<file path="src/rtl/stage_mem_sram_if.sv">
// Half-word SRAM bus between the memory stage (master) and the external SRAM (slave).
interface stage_mem_sram_if #(
  parameter int SRAM_AW = 18
);
  logic [SRAM_AW-1:0] sramAddr;
  logic [15:0]        sramDqOut;
  logic [15:0]        sramDqIn;
  logic               sramDqOe;
  logic               sramWeN;

  modport master (
    output sramAddr,
    output sramDqOut,
    output sramDqOe,
    output sramWeN,
    input  sramDqIn
  );

  modport slave (
    input  sramAddr,
    input  sramDqOut,
    input  sramDqOe,
    input  sramWeN,
    output sramDqIn
  );
endinterface

</file>
<file path="src/rtl/stage_mem_sram.sv">
// Memory stage: 32-bit loads/stores as lo/hi half-word SRAM phases; non-mem ops pass in 1 cycle.
// ready drops for 1 + 2*(SRAM_WAIT+1) cycles per mem op, then is high for a single DONE cycle.
module stage_mem_sram #(
  parameter int ADDR_BASE = 1024,
  parameter int SRAM_WAIT = 2,
  parameter int SRAM_AW   = 18
) (
  input  logic        clk,
  input  logic        rst,
  input  logic        wbEnIn,
  input  logic        memREnIn,
  input  logic        memWEnIn,
  input  logic [31:0] aluResIn,
  input  logic [31:0] valRmIn,
  input  logic [3:0]  destIn,
  output logic        ready,
  output logic        wbEnOut,
  output logic        memREnOut,
  output logic [31:0] aluResOut,
  output logic [31:0] memDataOut,
  output logic [3:0]  destOut,
  stage_mem_sram_if.master sram
);

  localparam int CW = (SRAM_WAIT > 0) ? $clog2(SRAM_WAIT + 1) : 1;
  localparam logic [CW-1:0] WAIT_LAST = CW'(SRAM_WAIT);

  typedef enum logic [1:0] {S_IDLE, S_LO, S_HI, S_DONE} state_t;

  state_t             state_q, state_d;
  logic [CW-1:0]      cnt_q, cnt_d;
  logic [SRAM_AW-1:0] addr_q, addr_d;
  logic [15:0]        dq_q, dq_d;
  logic               oe_q, oe_d;
  logic               we_n_q, we_n_d;
  logic [15:0]        lo_q, lo_d;
  logic [15:0]        hi_q, hi_d;
  logic               wb_en_q, wb_en_d;
  logic               mem_ren_q, mem_ren_d;
  logic [31:0]        alu_res_q, alu_res_d;
  logic [31:0]        mem_data_q, mem_data_d;
  logic [3:0]         dest_q, dest_d;

  logic               mem_op;
  logic               is_store;
  logic               is_load;
  logic [SRAM_AW-2:0] word_addr;

  assign mem_op    = memREnIn | memWEnIn;
  assign is_store  = memWEnIn;
  assign is_load   = memREnIn & ~memWEnIn;
  // Offset from the SRAM window, wrapped mod 2^32, then byte->word and truncated.
  assign word_addr = (SRAM_AW-1)'((aluResIn - 32'(ADDR_BASE)) >> 2);

  always_comb begin
    state_d    = state_q;
    cnt_d      = cnt_q;
    addr_d     = addr_q;
    dq_d       = dq_q;
    oe_d       = oe_q;
    we_n_d     = we_n_q;
    lo_d       = lo_q;
    hi_d       = hi_q;
    wb_en_d    = wb_en_q;
    mem_ren_d  = mem_ren_q;
    alu_res_d  = alu_res_q;
    mem_data_d = mem_data_q;
    dest_d     = dest_q;

    ready = ((state_q == S_IDLE) && !mem_op) || (state_q == S_DONE);

    if (ready) begin
      wb_en_d   = wbEnIn;
      mem_ren_d = memREnIn;
      alu_res_d = aluResIn;
      dest_d    = destIn;
      if ((state_q == S_DONE) && is_load) begin
        mem_data_d = {hi_q, lo_q};
      end
    end

    case (state_q)
      S_IDLE: begin
        if (mem_op) begin
          state_d = S_LO;
          cnt_d   = '0;
          addr_d  = {word_addr, 1'b0};
          dq_d    = valRmIn[15:0];
          oe_d    = is_store;
          we_n_d  = ~is_store;
        end
      end
      S_LO: begin
        if (cnt_q == WAIT_LAST) begin
          state_d = S_HI;
          cnt_d   = '0;
          lo_d    = sram.sramDqIn;
          addr_d  = {word_addr, 1'b1};
          dq_d    = valRmIn[31:16];
        end else begin
          cnt_d = cnt_q + 1'b1;
        end
      end
      S_HI: begin
        if (cnt_q == WAIT_LAST) begin
          state_d = S_DONE;
          cnt_d   = '0;
          hi_d    = sram.sramDqIn;
          oe_d    = 1'b0;
          we_n_d  = 1'b1;
        end else begin
          cnt_d = cnt_q + 1'b1;
        end
      end
      S_DONE: begin
        // The pipeline advances on this edge, so IDLE sees the next instruction.
        state_d = S_IDLE;
      end
      default: state_d = S_IDLE;
    endcase
  end

  always_ff @(posedge clk) begin
    if (rst) begin
      state_q    <= S_IDLE;
      cnt_q      <= '0;
      addr_q     <= '0;
      dq_q       <= '0;
      oe_q       <= 1'b0;
      we_n_q     <= 1'b1;
      lo_q       <= '0;
      hi_q       <= '0;
      wb_en_q    <= 1'b0;
      mem_ren_q  <= 1'b0;
      alu_res_q  <= '0;
      mem_data_q <= '0;
      dest_q     <= '0;
    end else begin
      state_q    <= state_d;
      cnt_q      <= cnt_d;
      addr_q     <= addr_d;
      dq_q       <= dq_d;
      oe_q       <= oe_d;
      we_n_q     <= we_n_d;
      lo_q       <= lo_d;
      hi_q       <= hi_d;
      wb_en_q    <= wb_en_d;
      mem_ren_q  <= mem_ren_d;
      alu_res_q  <= alu_res_d;
      mem_data_q <= mem_data_d;
      dest_q     <= dest_d;
    end
  end

  assign sram.sramAddr  = addr_q;
  assign sram.sramDqOut = dq_q;
  assign sram.sramDqOe  = oe_q;
  assign sram.sramWeN   = we_n_q;

  assign wbEnOut    = wb_en_q;
  assign memREnOut  = mem_ren_q;
  assign aluResOut  = alu_res_q;
  assign memDataOut = mem_data_q;
  assign destOut    = dest_q;

endmodule

</file>
<file path="src/flat_wrapper.sv">
// flat-port wrapper written by rule: the top's interface ports become plain ports
module stage_mem_sram_flat 
#(
  parameter int ADDR_BASE = 1024,
  parameter int SRAM_WAIT = 2,
  parameter int SRAM_AW   = 18
)
  (clk, rst, wbEnIn, memREnIn, memWEnIn, aluResIn, valRmIn, destIn, ready, wbEnOut, memREnOut, aluResOut, memDataOut, destOut, sram_sramAddr, sram_sramDqOut, sram_sramDqOe, sram_sramWeN, sram_sramDqIn);
  stage_mem_sram_if #(.SRAM_AW(SRAM_AW)) sram_i ();
  input  logic clk;
  input  logic rst;
  input  logic wbEnIn;
  input  logic memREnIn;
  input  logic memWEnIn;
  input  logic [31:0] aluResIn;
  input  logic [31:0] valRmIn;
  input  logic [3:0] destIn;
  output logic ready;
  output logic wbEnOut;
  output logic memREnOut;
  output logic [31:0] aluResOut;
  output logic [31:0] memDataOut;
  output logic [3:0] destOut;
  output wire logic [$bits(sram_i.sramAddr)-1:0] sram_sramAddr;
  output wire logic [$bits(sram_i.sramDqOut)-1:0] sram_sramDqOut;
  output wire logic [$bits(sram_i.sramDqOe)-1:0] sram_sramDqOe;
  output wire logic [$bits(sram_i.sramWeN)-1:0] sram_sramWeN;
  input wire logic [$bits(sram_i.sramDqIn)-1:0] sram_sramDqIn;
  assign sram_sramAddr = sram_i.sramAddr;
  assign sram_sramDqOut = sram_i.sramDqOut;
  assign sram_sramDqOe = sram_i.sramDqOe;
  assign sram_sramWeN = sram_i.sramWeN;
  assign sram_i.sramDqIn = sram_sramDqIn;
  stage_mem_sram #(.ADDR_BASE(ADDR_BASE), .SRAM_WAIT(SRAM_WAIT), .SRAM_AW(SRAM_AW)) u_core (.clk(clk), .rst(rst), .wbEnIn(wbEnIn), .memREnIn(memREnIn), .memWEnIn(memWEnIn), .aluResIn(aluResIn), .valRmIn(valRmIn), .destIn(destIn), .ready(ready), .wbEnOut(wbEnOut), .memREnOut(memREnOut), .aluResOut(aluResOut), .memDataOut(memDataOut), .destOut(destOut), .sram(sram_i));
endmodule
</file>
<file path="config.mk">
export PLATFORM = ihp-sg13g2
export DESIGN_NAME = stage_mem_sram_flat
export DESIGN_NICKNAME = d
export VERILOG_FILES = /design/src/rtl/stage_mem_sram_if.sv /design/src/rtl/stage_mem_sram.sv /design/src/flat_wrapper.sv
export SDC_FILE = /design/constraint.sdc
export NUM_CORES = 1
export LEC_CHECK = 0
export BUFFER_PORTS_ARGS = -buffer_cell sg13g2_buf_2
export CAP_MARGIN = 20
export CORE_MARGIN = 20
export CORE_UTILIZATION = 50
export CTS_BUF_LIST = sg13g2_buf_4 sg13g2_buf_8
export CTS_CLUSTER_SIZE = 7
export DETAILED_ROUTE_END_ITERATION = 12
export PLACE_DENSITY = 0.88
export SYNTH_ARGS = -nofsm -noshare
export SYNTH_HDL_FRONTEND = slang
export SYNTH_SLANG_ARGS = --single-unit
</file>
<file path="constraint.sdc">
create_clock -name clk -period 0.9 [get_ports clk]
set_input_delay 0.18 -clock clk [delete_from_list [all_inputs] [get_ports clk]]
set_output_delay 0.18 -clock clk [all_outputs]
set_load 0.03 [all_outputs]
</file>
==> flow_summary.json, run 1 <==
{
  "outcome": "complete, but fails checks",
  "violations_in_the_final_reports": "max-fanout violations, negative setup slack",
  "cts.reportedPaths.clkPinSlew_ps": 30,
  "worstHoldPathType": "in2reg",
  "synth_mux_area_frac": 0.0290,
  "synth_sequential_area_ratio": 0.552,
  "grt_setup_unrepaired": "true",
  "finalMaxSlewViolations": 0,
  "final-setup-viol-count": 140,
  "io-pin-count": 196,
  "postRouteAntennaNets": 0,
  "ir_drop_mv": 12.9,
  "fp.dieArea_sq_um": 39500,
  "cts.htree.levels": 5,
  "routed_wire_length_per_instance_microns": 29.0,
  "final_min_period_over_clock_period": 1.23,
  "yosys.cell_types.count": 38,
  "final_hold_viols": 0,
  "fin_ws_ps": -204,
  "synth-xor-area-share": 0.00346,
  "globalRouteTotalUtil": 0.106,
  "routed-via-count": 6595,
  "synth.area.top_cells": "sg13g2_dfrbpq_1 55%, sg13g2_nand2_1 9.3%, sg13g2_a21oi_1 7.3%",
  "synthMostInstantiatedCell": "sg13g2_nand2_1",
  "tritoncts_clock_tree": "built",
  "finalHoldWorstSlack_ps": 50.9,
  "placeableCoreArea_sq_um": 24500,
  "drc": 0,
  "grt_first_pass_wirelength_microns": 47400,
  "postRouteWirelength_microns": 34100,
  "start_util": 0.513,
  "cap_viol_max_count": 0,
  "hpwlAfterDp_microns": 22600,
  "gpl.final_weighted_congestion": 0.545,
  "cts_buffers": 49,
  "hold_buffers": 0,
  "worst-setup-path-type": "reg2out",
  "clk_latency_ps": 310,
  "clockRootBuffer": "sg13g2_buf_8",
  "die_w_microns": 199,
  "power_per_cell_area_nw_per_um2": 900,
  "grt_remaining_overflow": 0,
  "antenna_found_initial": 0,
  "yosys_register_bits": 142,
  "area_growth_pct": 48.0,
  "insertedDiodeCount": 0,
  "ys.flop_type": "sg13g2_dfrbpq_1",
  "yosysWarningCount": 1,
  "critPathRequiredTime_ps": 720,
  "timing.critical_path.to_type": "output port",
  "drt_iter0_drc": 392,
  "final.setup_skew_ps": 6.72,
  "main_combinational_cell_family_by_area_after_synthesis": "simple AND/OR/NAND/NOR gates",
  "io_buffer_count": 195,
  "bufs_on_longest_clock_path": 3,
  "leakagePower_uw": 0.554,
  "top_achievable_clock_speed_ghz": 0.906,
  "cp-start-kind": "register",
  "portion_of_synthesized_cell_area_occupied_by_the_leading_cell_type": 0.552,
  "grt_start_max_net_pins": 17,
  "fp.dieH_microns": 199,
  "placement_rows": 41,
  "netlist.top_cell.by_area": "sg13g2_dfrbpq_1",
  "synthesized_area_per_cell_sq_um": 18.3,
  "final_nets": 1254,
  "post-route-cell-area_sq_um": 18600,
  "post_synth_and_or_nand_nor_area_fraction": 0.200,
  "final_core_utilization": 0.759,
  "number_of_max_fanout_violations_in_the_final_report": 1,
  "critical_path_peak_fanout": 4,
  "crit_arrival_ps": 920,
  "synthTopCellsByCount": "162 x sg13g2_nand2_1, 142 x sg13g2_dfrbpq_1, 102 x sg13g2_a21oi_1, 46 x sg13g2_nand2_2, 43 x sg13g2_nor3_1",
  "drt-vias-per-instance": 5.60,
  "synthesis.area_sq_um": 12600,
  "well_tap_cell_count": 0,
  "max_slew_margin": 0.893,
  "final_period_minus_worst_setup_slack_ps": 1100,
  "tightestPinTransition_ps": 269,
  "first_global_vias": 6453,
  "synth_compound_gate_area_share": 0.131,
  "drive_gt1_frac": 0.490,
  "area_of_placed_instances_sq_um": 16000,
  "firstDrtPassIters": 4,
  "syn-instance-count": 689,
  "tritoncts_num_sinks": 142
}
-- placed cells by master (no fill, tap or decap), types with 3 or more instances in the layout --
master / n
sg13g2_buf_2: 215
sg13g2_tiehi: 142
sg13g2_dfrbpq_1: 139
sg13g2_nand2_2: 113
sg13g2_nand2_1: 95
sg13g2_buf_8: 92
sg13g2_a21oi_2: 82
sg13g2_buf_1: 68
sg13g2_a21oi_1: 51
sg13g2_nor3_2: 39
sg13g2_inv_1: 23
sg13g2_o21ai_1: 18
sg13g2_mux2_1: 17
sg13g2_buf_4: 13
sg13g2_nand3_1: 9
sg13g2_nor3_1: 7
sg13g2_buf_16: 7
sg13g2_a221oi_1: 6
sg13g2_nor2_1: 5
sg13g2_nand2b_2: 3
sg13g2_nor2_2: 3
sg13g2_dfrbpq_2: 3
-- area by class of cell --
cell class                      instances  area [sq um]
Clock buffer                           49          1160
Clock inverter                         15          81.6
Tie cell                              142          1030
Timing Repair Buffer                  346          3960
Inverter                               10          65.3
Fill cell                             905          5910
Sequential cell                       142          6960
Multi-Input combinational cell        474          5370
-- state kept, by name (all words and copies together), names as in the netlist, 2 cells and up --
name / flops
u_core.aluResOut: 32
u_core.destOut: 4
u_core.memDataOut: 32
u_core.hi_q: 16
u_core.sram.sramDqOut: 16
u_core.cnt_q: 2
u_core.lo_q: 16
u_core.sram.sramAddr: 18
u_core.state_q: 2
-- per-layer routing --
layer | share of wire | GRT usage | wire (microns)
Metal2 | 0.56 | 0.293 | 19200
Metal3 | 0.38 | 0.147 | 13100
Metal4 | 0.052 | 0.00261 | 1780
Metal5 | 0 | 0 | 0
-- worst max-delay path, cell delays in order, from the launching register on --
cell             delay (ps)
sg13g2_dfrbpq_2         200
sg13g2_nor4_2           150
sg13g2_nor2b_2           90
sg13g2_inv_4             50
sg13g2_buf_16            70
sg13g2_buf_16            60
-- where the power goes --
| group | total [uW] | internal (uW) | switching, uW |
|---|---|---|---|
| logic | 1630 | 689 | 938 |
| registers | 8930 | 8830 | 101 |
| clock network | 6210 | 4030 | 2180 |
| total | 16800 | 13600 | 3220 |
-- repair_timing --
action,CTS,global route
gates cloned,0,0
setup endpoints to repair,123,141
gates resized for setup,154,52
setup buffers,19,12
pin swaps,97,14
-- path summary, 6_finish.rpt --
path	start	endpoint	slack, ps	cells past startpoint
worst max-delay path	u_core.state_q[1]	ready	-200	5
worst min-delay path	aluResIn[31]	u_core.aluResOut[31]	50	3
worst max register to register	u_core.state_q[0]	u_core.sram.sramAddr[10]	-200	8
worst min register to register	u_core.sram.sramDqOut[7]	u_core.sram.sramDqOut[7]	280	2
-- cells by family (layout without fill, tap and decap cells) --
| logic type | Yosys count | after routing |
|---|---|---|
| AOI/OAI and AO/OA | 159 | 159 |
| xor gates and xnor gates | 3 | 3 |
| buffers and inverters | 72 | 420 |
| DFF | 142 | 142 |
| muxes | 19 | 19 |
| other | 1 | 142 |
| and+or+nand+nor | 293 | 293 |
-- stage by stage --
| stage | total power [uW] | setup slack, ps | cells | setup TNS, ps |
|---|---|---|---|---|
| 2_1_floorplan | 9830 | -34.2 | 830 | -2120 |
| 3_3_place_gp | 10200 | -134 | 1087 | -10570 |
| 3_5_place_dp | 10300 | -187 | 1088 | -13920 |
| 4_1_cts | 16600 | -210 | 1168 | -13230 |
| 5_1_grt | 17200 | -278 | 1178 | -20110 |
| 6_report | 16800 | -204 | 1178 | -13200 |
(Power assumes the default switching activity.)
==> run 2, diff against run 1 <==
--- a/config.mk
+++ b/config.mk
@@ -7,7 +7,6 @@
 export LEC_CHECK = 0
 export BUFFER_PORTS_ARGS = -buffer_cell sg13g2_buf_2
 export CAP_MARGIN = 20
-export CORE_MARGIN = 20
 export CORE_UTILIZATION = 50
 export CTS_BUF_LIST = sg13g2_buf_4 sg13g2_buf_8
 export CTS_CLUSTER_SIZE = 7
==> run 2 against run 1 <==
Against the previous run: the flow still finishes with violations (max-fanout violations, negative setup slack); highest routed layer is now Metal5; non-clock buffer count is 5 higher; hold slack worse by 5.3 ps; clock skew is 6.5 ps higher.
==> flow_summary.json, run 2 (synthesis gave the netlist of run 1 again) <==
{
  "tritoncts_clock_tree": "built",
  "post-route-cell-area_sq_um": 18900,
  "timing.critical_path.to_type": "register",
  "crit-reg2reg-launch": "u_core.state_q[0]",
  "worst_path_max_delay_cell": "sg13g2_dfrbpq_2",
  "final_period_minus_worst_setup_slack_ps": 1160,
  "grt_start_max_net_pins": 17,
  "worst-setup-path-type": "reg2reg",
  "fp.dieH_microns": 194,
  "max_slew_margin": 0.893,
  "firstDrtPassIters": 4,
  "fp.dieArea_sq_um": 37500,
  "most_frequent_standard_cell_in_the_layout_excluding_fill_and_tap_cells": "sg13g2_buf_2",
  "post-place-ws_ps": -198,
  "fin_cells": 1183,
  "routed_wire_length_per_instance_microns": 28.9,
  "final_nets": 1259,
  "cp_num_buf_inv": 3,
  "seq_power_share": 0.530,
  "final_min_period_over_clock_period": 1.28,
  "placement_rows": 41,
  "postRouteWirelength_microns": 34200,
  "clockRootBuffer": "sg13g2_buf_8",
  "drc": 0,
  "critPathLaunch": "u_core.state_q[0]",
  "violations_in_the_final_reports": "max-fanout violations, negative setup slack",
  "final_core_utilization": 0.771,
  "tritoncts_num_sinks": 142,
  "sw_frac_of_total": 0.190,
  "drive_gt1_frac": 0.490,
  "p_comb_frac": 0.102,
  "power_per_cell_area_nw_per_um2": 891,
  "crit_arrival_ps": 1310,
  "hold_buffers": 0,
  "io_buffer_count": 195,
  "area_of_placed_instances_sq_um": 16100,
  "total_power_uw": 16900,
  "dpl.cell_count": 1091,
  "final_hold_viols": 0,
  "whs_path_depth": 3,
  "gpl.final_weighted_congestion": 0.531,
  "routed-via-count": 6631,
  "globalRouteTotalUtil": 0.110,
  "hpwlAfterDp_microns": 22300,
  "critPathRequiredTime_ps": 1060,
  "cts_buffers": 49,
  "grt_remaining_overflow": 0,
  "bufs_on_longest_clock_path": 3,
  "cts.reportedPaths.clkPinSlew_ps": 30,
  "ir_drop_mv": 12.9,
  "final.setup_skew_ps": 13.2,
  "placeableCoreArea_sq_um": 24500,
  "postRouteAntennaNets": 0,
  "top_achievable_clock_speed_ghz": 0.865,
  "leakagePower_uw": 0.552,
  "tightestPinTransition_ps": 269,
  "critical_path_peak_fanout": 6,
  "fin_ws_ps": -256,
  "antenna_found_initial": 0,
  "highest_count_cells_in_the_layout_ignoring_fill_and_taps": "217 x sg13g2_buf_2, 142 x sg13g2_tiehi, 138 x sg13g2_dfrbpq_1",
  "well_tap_cell_count": 0,
  "grt_first_pass_wirelength_microns": 46900,
  "first_global_vias": 6489,
  "final-setup-viol-count": 128,
  "clk_latency_ps": 310,
  "cp_top_family": "buffers and inverters",
  "crit_chain": "buf_8 -> nand3b_1 -> o21ai_1 -> buf_4 -> buf_2 -> a21oi_1 -> nor3_1",
  "grt_setup_unrepaired": "true",
  "worstHoldPathType": "in2reg",
  "power.net_switching_uw": 3210,
  "insertedDiodeCount": 0,
  "max_stage_delay_ps": 220,
  "number_of_max_fanout_violations_in_the_final_report": 1,
  "r2r.worst_path.cells": 7,
  "cp-start-kind": "register",
  "die_w_microns": 194,
  "cap_viol_max_count": 0,
  "holdCritStartpoint": "aluResIn[19]",
  "area_growth_pct": 50.2,
  "io-pin-count": 196,
  "start_util": 0.513,
  "number_of_cells_on_the_critical_path": 7,
  "cts.htree.levels": 5,
  "finalMaxSlewViolations": 0,
  "power.share.clock": 0.368,
  "cell_internal_pwr_uw": 13600,
  "outcome": "complete, but fails checks",
  "drt-vias-per-instance": 5.61,
  "drt_iter0_drc": 424
}
-- run 2: area by class of cell --
type                       instances  area (sq um)
sequential                       142          6960
fill                             850          5630
multi-input combinational        474          5300
timing repair buffer             351          4320
clock buffer                      49          1160
tie                              142          1030
clock inverter                    15          81.6
inverter                          10          65.3
-- run 2: power groups by stage --
stage | Sequential (uW) | Combinational (uW) | Clock (uW)
floorplan | 9160 | 674 | 0
global placement | 8980 | 1290 | 0
detailed placement | 8980 | 1330 | 0
CTS | 8930 | 1500 | 6150
global route | 8940 | 1820 | 6500
finish | 8930 | 1730 | 6200
-- run 2: worst reg2reg max path, stage delays in order, from the launching register on --
cell	delay, ps
sg13g2_dfrbpq_2	220
sg13g2_buf_8	90
sg13g2_nand3b_1	100
sg13g2_o21ai_1	120
sg13g2_buf_4	200
sg13g2_buf_2	100
sg13g2_a21oi_1	80
sg13g2_nor3_1	110
-- run 2: worst paths after layout --
check / to / slack [ps]
setup reg to reg: u_core.sram.sramDqOut[1] / -260
hold reg to reg: u_core.sram.sramDqOut[13] / 290
hold / removal: u_core.aluResOut[19] / 50
setup / recovery: u_core.sram.sramDqOut[1] / -260
-- run 2: layer usage --
layer,vias up,wire length (microns),global-route usage
Metal3,253,12600,0.149
Metal5,-,65,0
Metal4,7,1810,0.00237
Metal1,3262,-,-
Metal2,3109,19800,0.305
-- run 2: repair_timing --
item / CTS / global route
cloned: 0 / 0
gates resized for setup: 147 / 63
setup buffers: 20 / 10
pin swaps: 82 / 21
setup endpoints to repair: 140 / 141
-- run 2: through the flow --
stage / setup TNS, ps / hold WS [ps]
2_1_floorplan: -2120 / 273
3_3_place_gp: -12700 / 280
3_5_place_dp: -16110 / 284
4_1_cts: -12810 / 35.9
5_1_grt: -27340 / 20.7
6_report: -18150 / 45.6
==> run 3, diff against run 2 <==
--- a/config.mk
+++ b/config.mk
@@ -5,13 +5,14 @@
 export SDC_FILE = /design/constraint.sdc
 export NUM_CORES = 1
 export LEC_CHECK = 0
+export ABC_AREA = 1
 export BUFFER_PORTS_ARGS = -buffer_cell sg13g2_buf_2
 export CAP_MARGIN = 20
-export CORE_UTILIZATION = 50
+export CORE_UTILIZATION = 48
 export CTS_BUF_LIST = sg13g2_buf_4 sg13g2_buf_8
 export CTS_CLUSTER_SIZE = 7
 export DETAILED_ROUTE_END_ITERATION = 12
-export PLACE_DENSITY = 0.88
+export PLACE_DENSITY = 0.87
 export SYNTH_ARGS = -nofsm -noshare
 export SYNTH_HDL_FRONTEND = slang
 export SYNTH_SLANG_ARGS = --single-unit
==> run 3 against run 2 <==
Against the previous run: the flow still finishes with violations (max-fanout violations, negative setup slack); non-clock buffer count down 7; flip-flop and latch count unchanged; maximum frequency down 7.8%.
==> flow_summary.json, run 3 <==
{
  "worst_path_max_delay_cell": "sg13g2_dfrbpq_2",
  "timing.critical_path.to_type": "register",
  "final.setup_skew_ps": 8.41,
  "synthMostInstantiatedCell": "sg13g2_a21oi_1",
  "highest_count_cells_in_the_layout_ignoring_fill_and_taps": "215 x sg13g2_buf_2, 143 x sg13g2_a21oi_1, 142 x sg13g2_tiehi",
  "final_core_utilization": 0.757,
  "ys.flop_type": "sg13g2_dfrbpq_1",
  "io_buffer_count": 195,
  "worstHoldPathType": "in2reg",
  "routed.top_layer": "Metal4",
  "clk_latency_ps": 300,
  "synth_sequential_area_ratio": 0.615,
  "violations_in_the_final_reports": "max-fanout violations, negative setup slack",
  "fp.dieArea_sq_um": 35500,
  "placeableCoreArea_sq_um": 23200,
  "post-place-ws_ps": -243,
  "number_of_max_fanout_violations_in_the_final_report": 1,
  "final_nets": 1241,
  "synth_compound_gate_area_share": 0.237,
  "placement_rows": 40,
  "portion_of_synthesized_cell_area_occupied_by_the_leading_cell_type": 0.615,
  "dpl.cell_count": 1074,
  "yosys_register_bits": 142,
  "fin_cells": 1164,
  "start_util": 0.488,
  "bufs_on_longest_clock_path": 3,
  "cap_viol_max_count": 0,
  "routed-wl-metal4_microns": 639,
  "yosysWarningCount": 1,
  "synthesis.area_sq_um": 11300,
  "drc": 0,
  "first_global_vias": 6029,
  "hpwlAfterDp_microns": 20700,
  "crit_arrival_ps": 1430,
  "fp.dieH_microns": 188,
  "synth-xor-area-share": 0.00385,
  "area_growth_pct": 55.0,
  "area_of_placed_instances_sq_um": 15000,
  "netlist.top_cell.by_area": "sg13g2_dfrbpq_1",
  "wl_metal2_microns": 16200,
  "tightestPinTransition_ps": 163,
  "cts_buffers": 49,
  "gpl.final_weighted_congestion": 0.582,
  "final_min_period_over_clock_period": 1.39,
  "well_tap_cell_count": 0,
  "metal3_wire_length_microns": 11300,
  "antenna_found_initial": 0,
  "routed_wire_length_per_instance_microns": 24.2,
  "grt_start_max_net_pins": 17,
  "finalMaxSlewViolations": 0,
  "outcome": "complete, but fails checks",
  "reg2reg_slack_ps": -350,
  "hold_buffers": 0,
  "synthTopCellsByCount": "157 x sg13g2_a21oi_1, 142 x sg13g2_dfrbpq_1, 138 x sg13g2_o21ai_1, 120 x sg13g2_inv_1, 24 x sg13g2_buf_1",
  "crit-reg2reg-launch": "u_core.state_q[0]",
  "crit_top_cell": "sg13g2_buf_16",
  "whs_path_depth": 3,
  "grt_remaining_overflow": 0,
  "critical_path_peak_fanout": 7,
  "synthesized_area_per_cell_sq_um": 16.9,
  "firstDrtPassIters": 4,
  "tritoncts_num_sinks": 142,
  "insertedDiodeCount": 0,
  "grt_first_pass_wirelength_microns": 41600,
  "final_period_minus_worst_setup_slack_ps": 1250,
  "max_stage_delay_ps": 190,
  "crit_chain": "nor2_2 -> nand3b_1 -> nand2_1 -> buf_2 -> nand3_1 -> buf_4 -> buf_16 -> buf_16 -> o21ai_1 -> a21oi_2",
  "drive_gt1_frac": 0.311,
  "synth.area.top_cells": "sg13g2_dfrbpq_1 62%, sg13g2_a21oi_1 13%, sg13g2_o21ai_1 11%",
  "io-pin-count": 196,
  "worst-setup-path-type": "reg2reg",
  "final_hold_viols": 0,
  "critPathRequiredTime_ps": 1080,
  "routed-via-count": 5962,
  "yosys.cell_types.count": 21,
  "postRouteAntennaNets": 0,
  "fin_ws_ps": -354,
  "clockRootBuffer": "sg13g2_buf_8",
  "leakagePower_uw": 0.519,
  "rr_endpoint": "u_core.memDataOut[20]",
  "die_w_microns": 188,
  "ir_drop_mv": 12.7,
  "synth_mux_area_frac": 0,
  "grt_setup_unrepaired": "true",
  "max_slew_margin": 0.935,
  "cts.htree.levels": 5,
  "power_per_cell_area_nw_per_um2": 997,
  "post-route-cell-area_sq_um": 17500,
  "post_synth_and_or_nand_nor_area_fraction": 0.0427,
  "cts.reportedPaths.clkPinSlew_ps": 30,
  "drt_iter0_drc": 312,
  "main_combinational_cell_family_by_area_after_synthesis": "compound AO/OA/AOI/OAI gates",
  "cp-start-kind": "register",
  "holdCritStartpoint": "aluResIn[31]",
  "top_achievable_clock_speed_ghz": 0.798,
  "whs_endpoint": "u_core.aluResOut[31]",
  "syn-instance-count": 667,
  "most_frequent_standard_cell_in_the_layout_excluding_fill_and_tap_cells": "sg13g2_buf_2",
  "globalRouteTotalUtil": 0.102,
  "drt-vias-per-instance": 5.12,
  "final-setup-viol-count": 141,
  "tritoncts_clock_tree": "built",
  "postRouteWirelength_microns": 28100,
  "r2r.worst_path.cells": 10
}
run 3: cell types whose count changed after synthesis, moves of 9 or more:
| cell | previous run | this run |
|---|---|---|
| sg13g2_a21oi_1 | 102 | 157 |
| sg13g2_a21oi_2 | 31 | 0 |
| sg13g2_buf_2 | 9 | 18 |
| sg13g2_buf_8 | 17 | 2 |
| sg13g2_inv_1 | 8 | 120 |
| sg13g2_mux2_1 | 18 | 0 |
| sg13g2_nand2_1 | 162 | 16 |
| sg13g2_nand2_2 | 46 | 1 |
| sg13g2_nor2b_1 | 2 | 19 |
| sg13g2_nor3_1 | 43 | 3 |
| sg13g2_o21ai_1 | 18 | 138 |
run 3: how the worst max path moves through the flow:
stage	to	depth (start not counted)	from	slack [ps]
2_1_floorplan	u_core.memDataOut[10]	9	u_core.state_q[0]	-100
3_3_place_gp	u_core.sram.sramAddr[14]	8	memREnIn	-170
3_5_place_dp	u_core.aluResOut[25]	9	memWEnIn	-240
4_1_cts	ready	6	u_core.state_q[1]	-250
5_1_grt	u_core.memDataOut[21]	10	u_core.state_q[0]	-450
6_report	u_core.memDataOut[20]	10	u_core.state_q[0]	-350
run 3: repair_timing:
item | CTS | global route
setup buffers | 23 | 11
endpoints found under the setup margin | 142 | 141
cloned | 0 | 0
pin swaps | 12 | 17
resized for setup | 63 | 46
run 3: area by class of cell:
class	count	area [sq um]
flip-flops and latches	142	6960
fillers	935	5630
repair buffers	344	4330
multi-input cells	353	3310
clock buffers	49	1160
tie cells	142	1030
inverters	120	660
clock inverters	14	76.2
run 3: cell families after synthesis:
kind of cell | count (synthesis)
DFF | 142
and+or+nand+nor | 55
xor gates and xnor gates | 3
other | 1
buffers and inverters | 171
AOI/OAI and AO/OA | 295
run 3: power breakdown:
group	switching (uW)	internal, uW	total [uW]
clock	2090	4020	6120
sequential	150	9070	9220
combinational	1180	954	2140
run 3: layer usage:
metal,GRT usage,vias to the layer above
Metal1,-,3150
Metal2,0.275,2687
Metal3,0.147,125
Metal4,0.00264,0
Metal5,0,-
run 3: per-stage QoR:
step           setup TNS, ps  total power [uW]  hold slack [ps]
2_1_floorplan          -4790             10300              252
3_3_place_gp          -16220             11000              275
3_5_place_dp          -22600             11100              278
4_1_cts               -18400             17300             20.4
5_1_grt               -33770             18000             15.9
6_report              -25570             17500             40.3
run 3: critical path: cells and delay by family, from the launching register on:
family,cells,cell delay (ps)
flip-flops,1,190
AND/OR/NAND/NOR,4,370
AO/OA/AOI/OAI,2,190
buffers and inverters,4,390
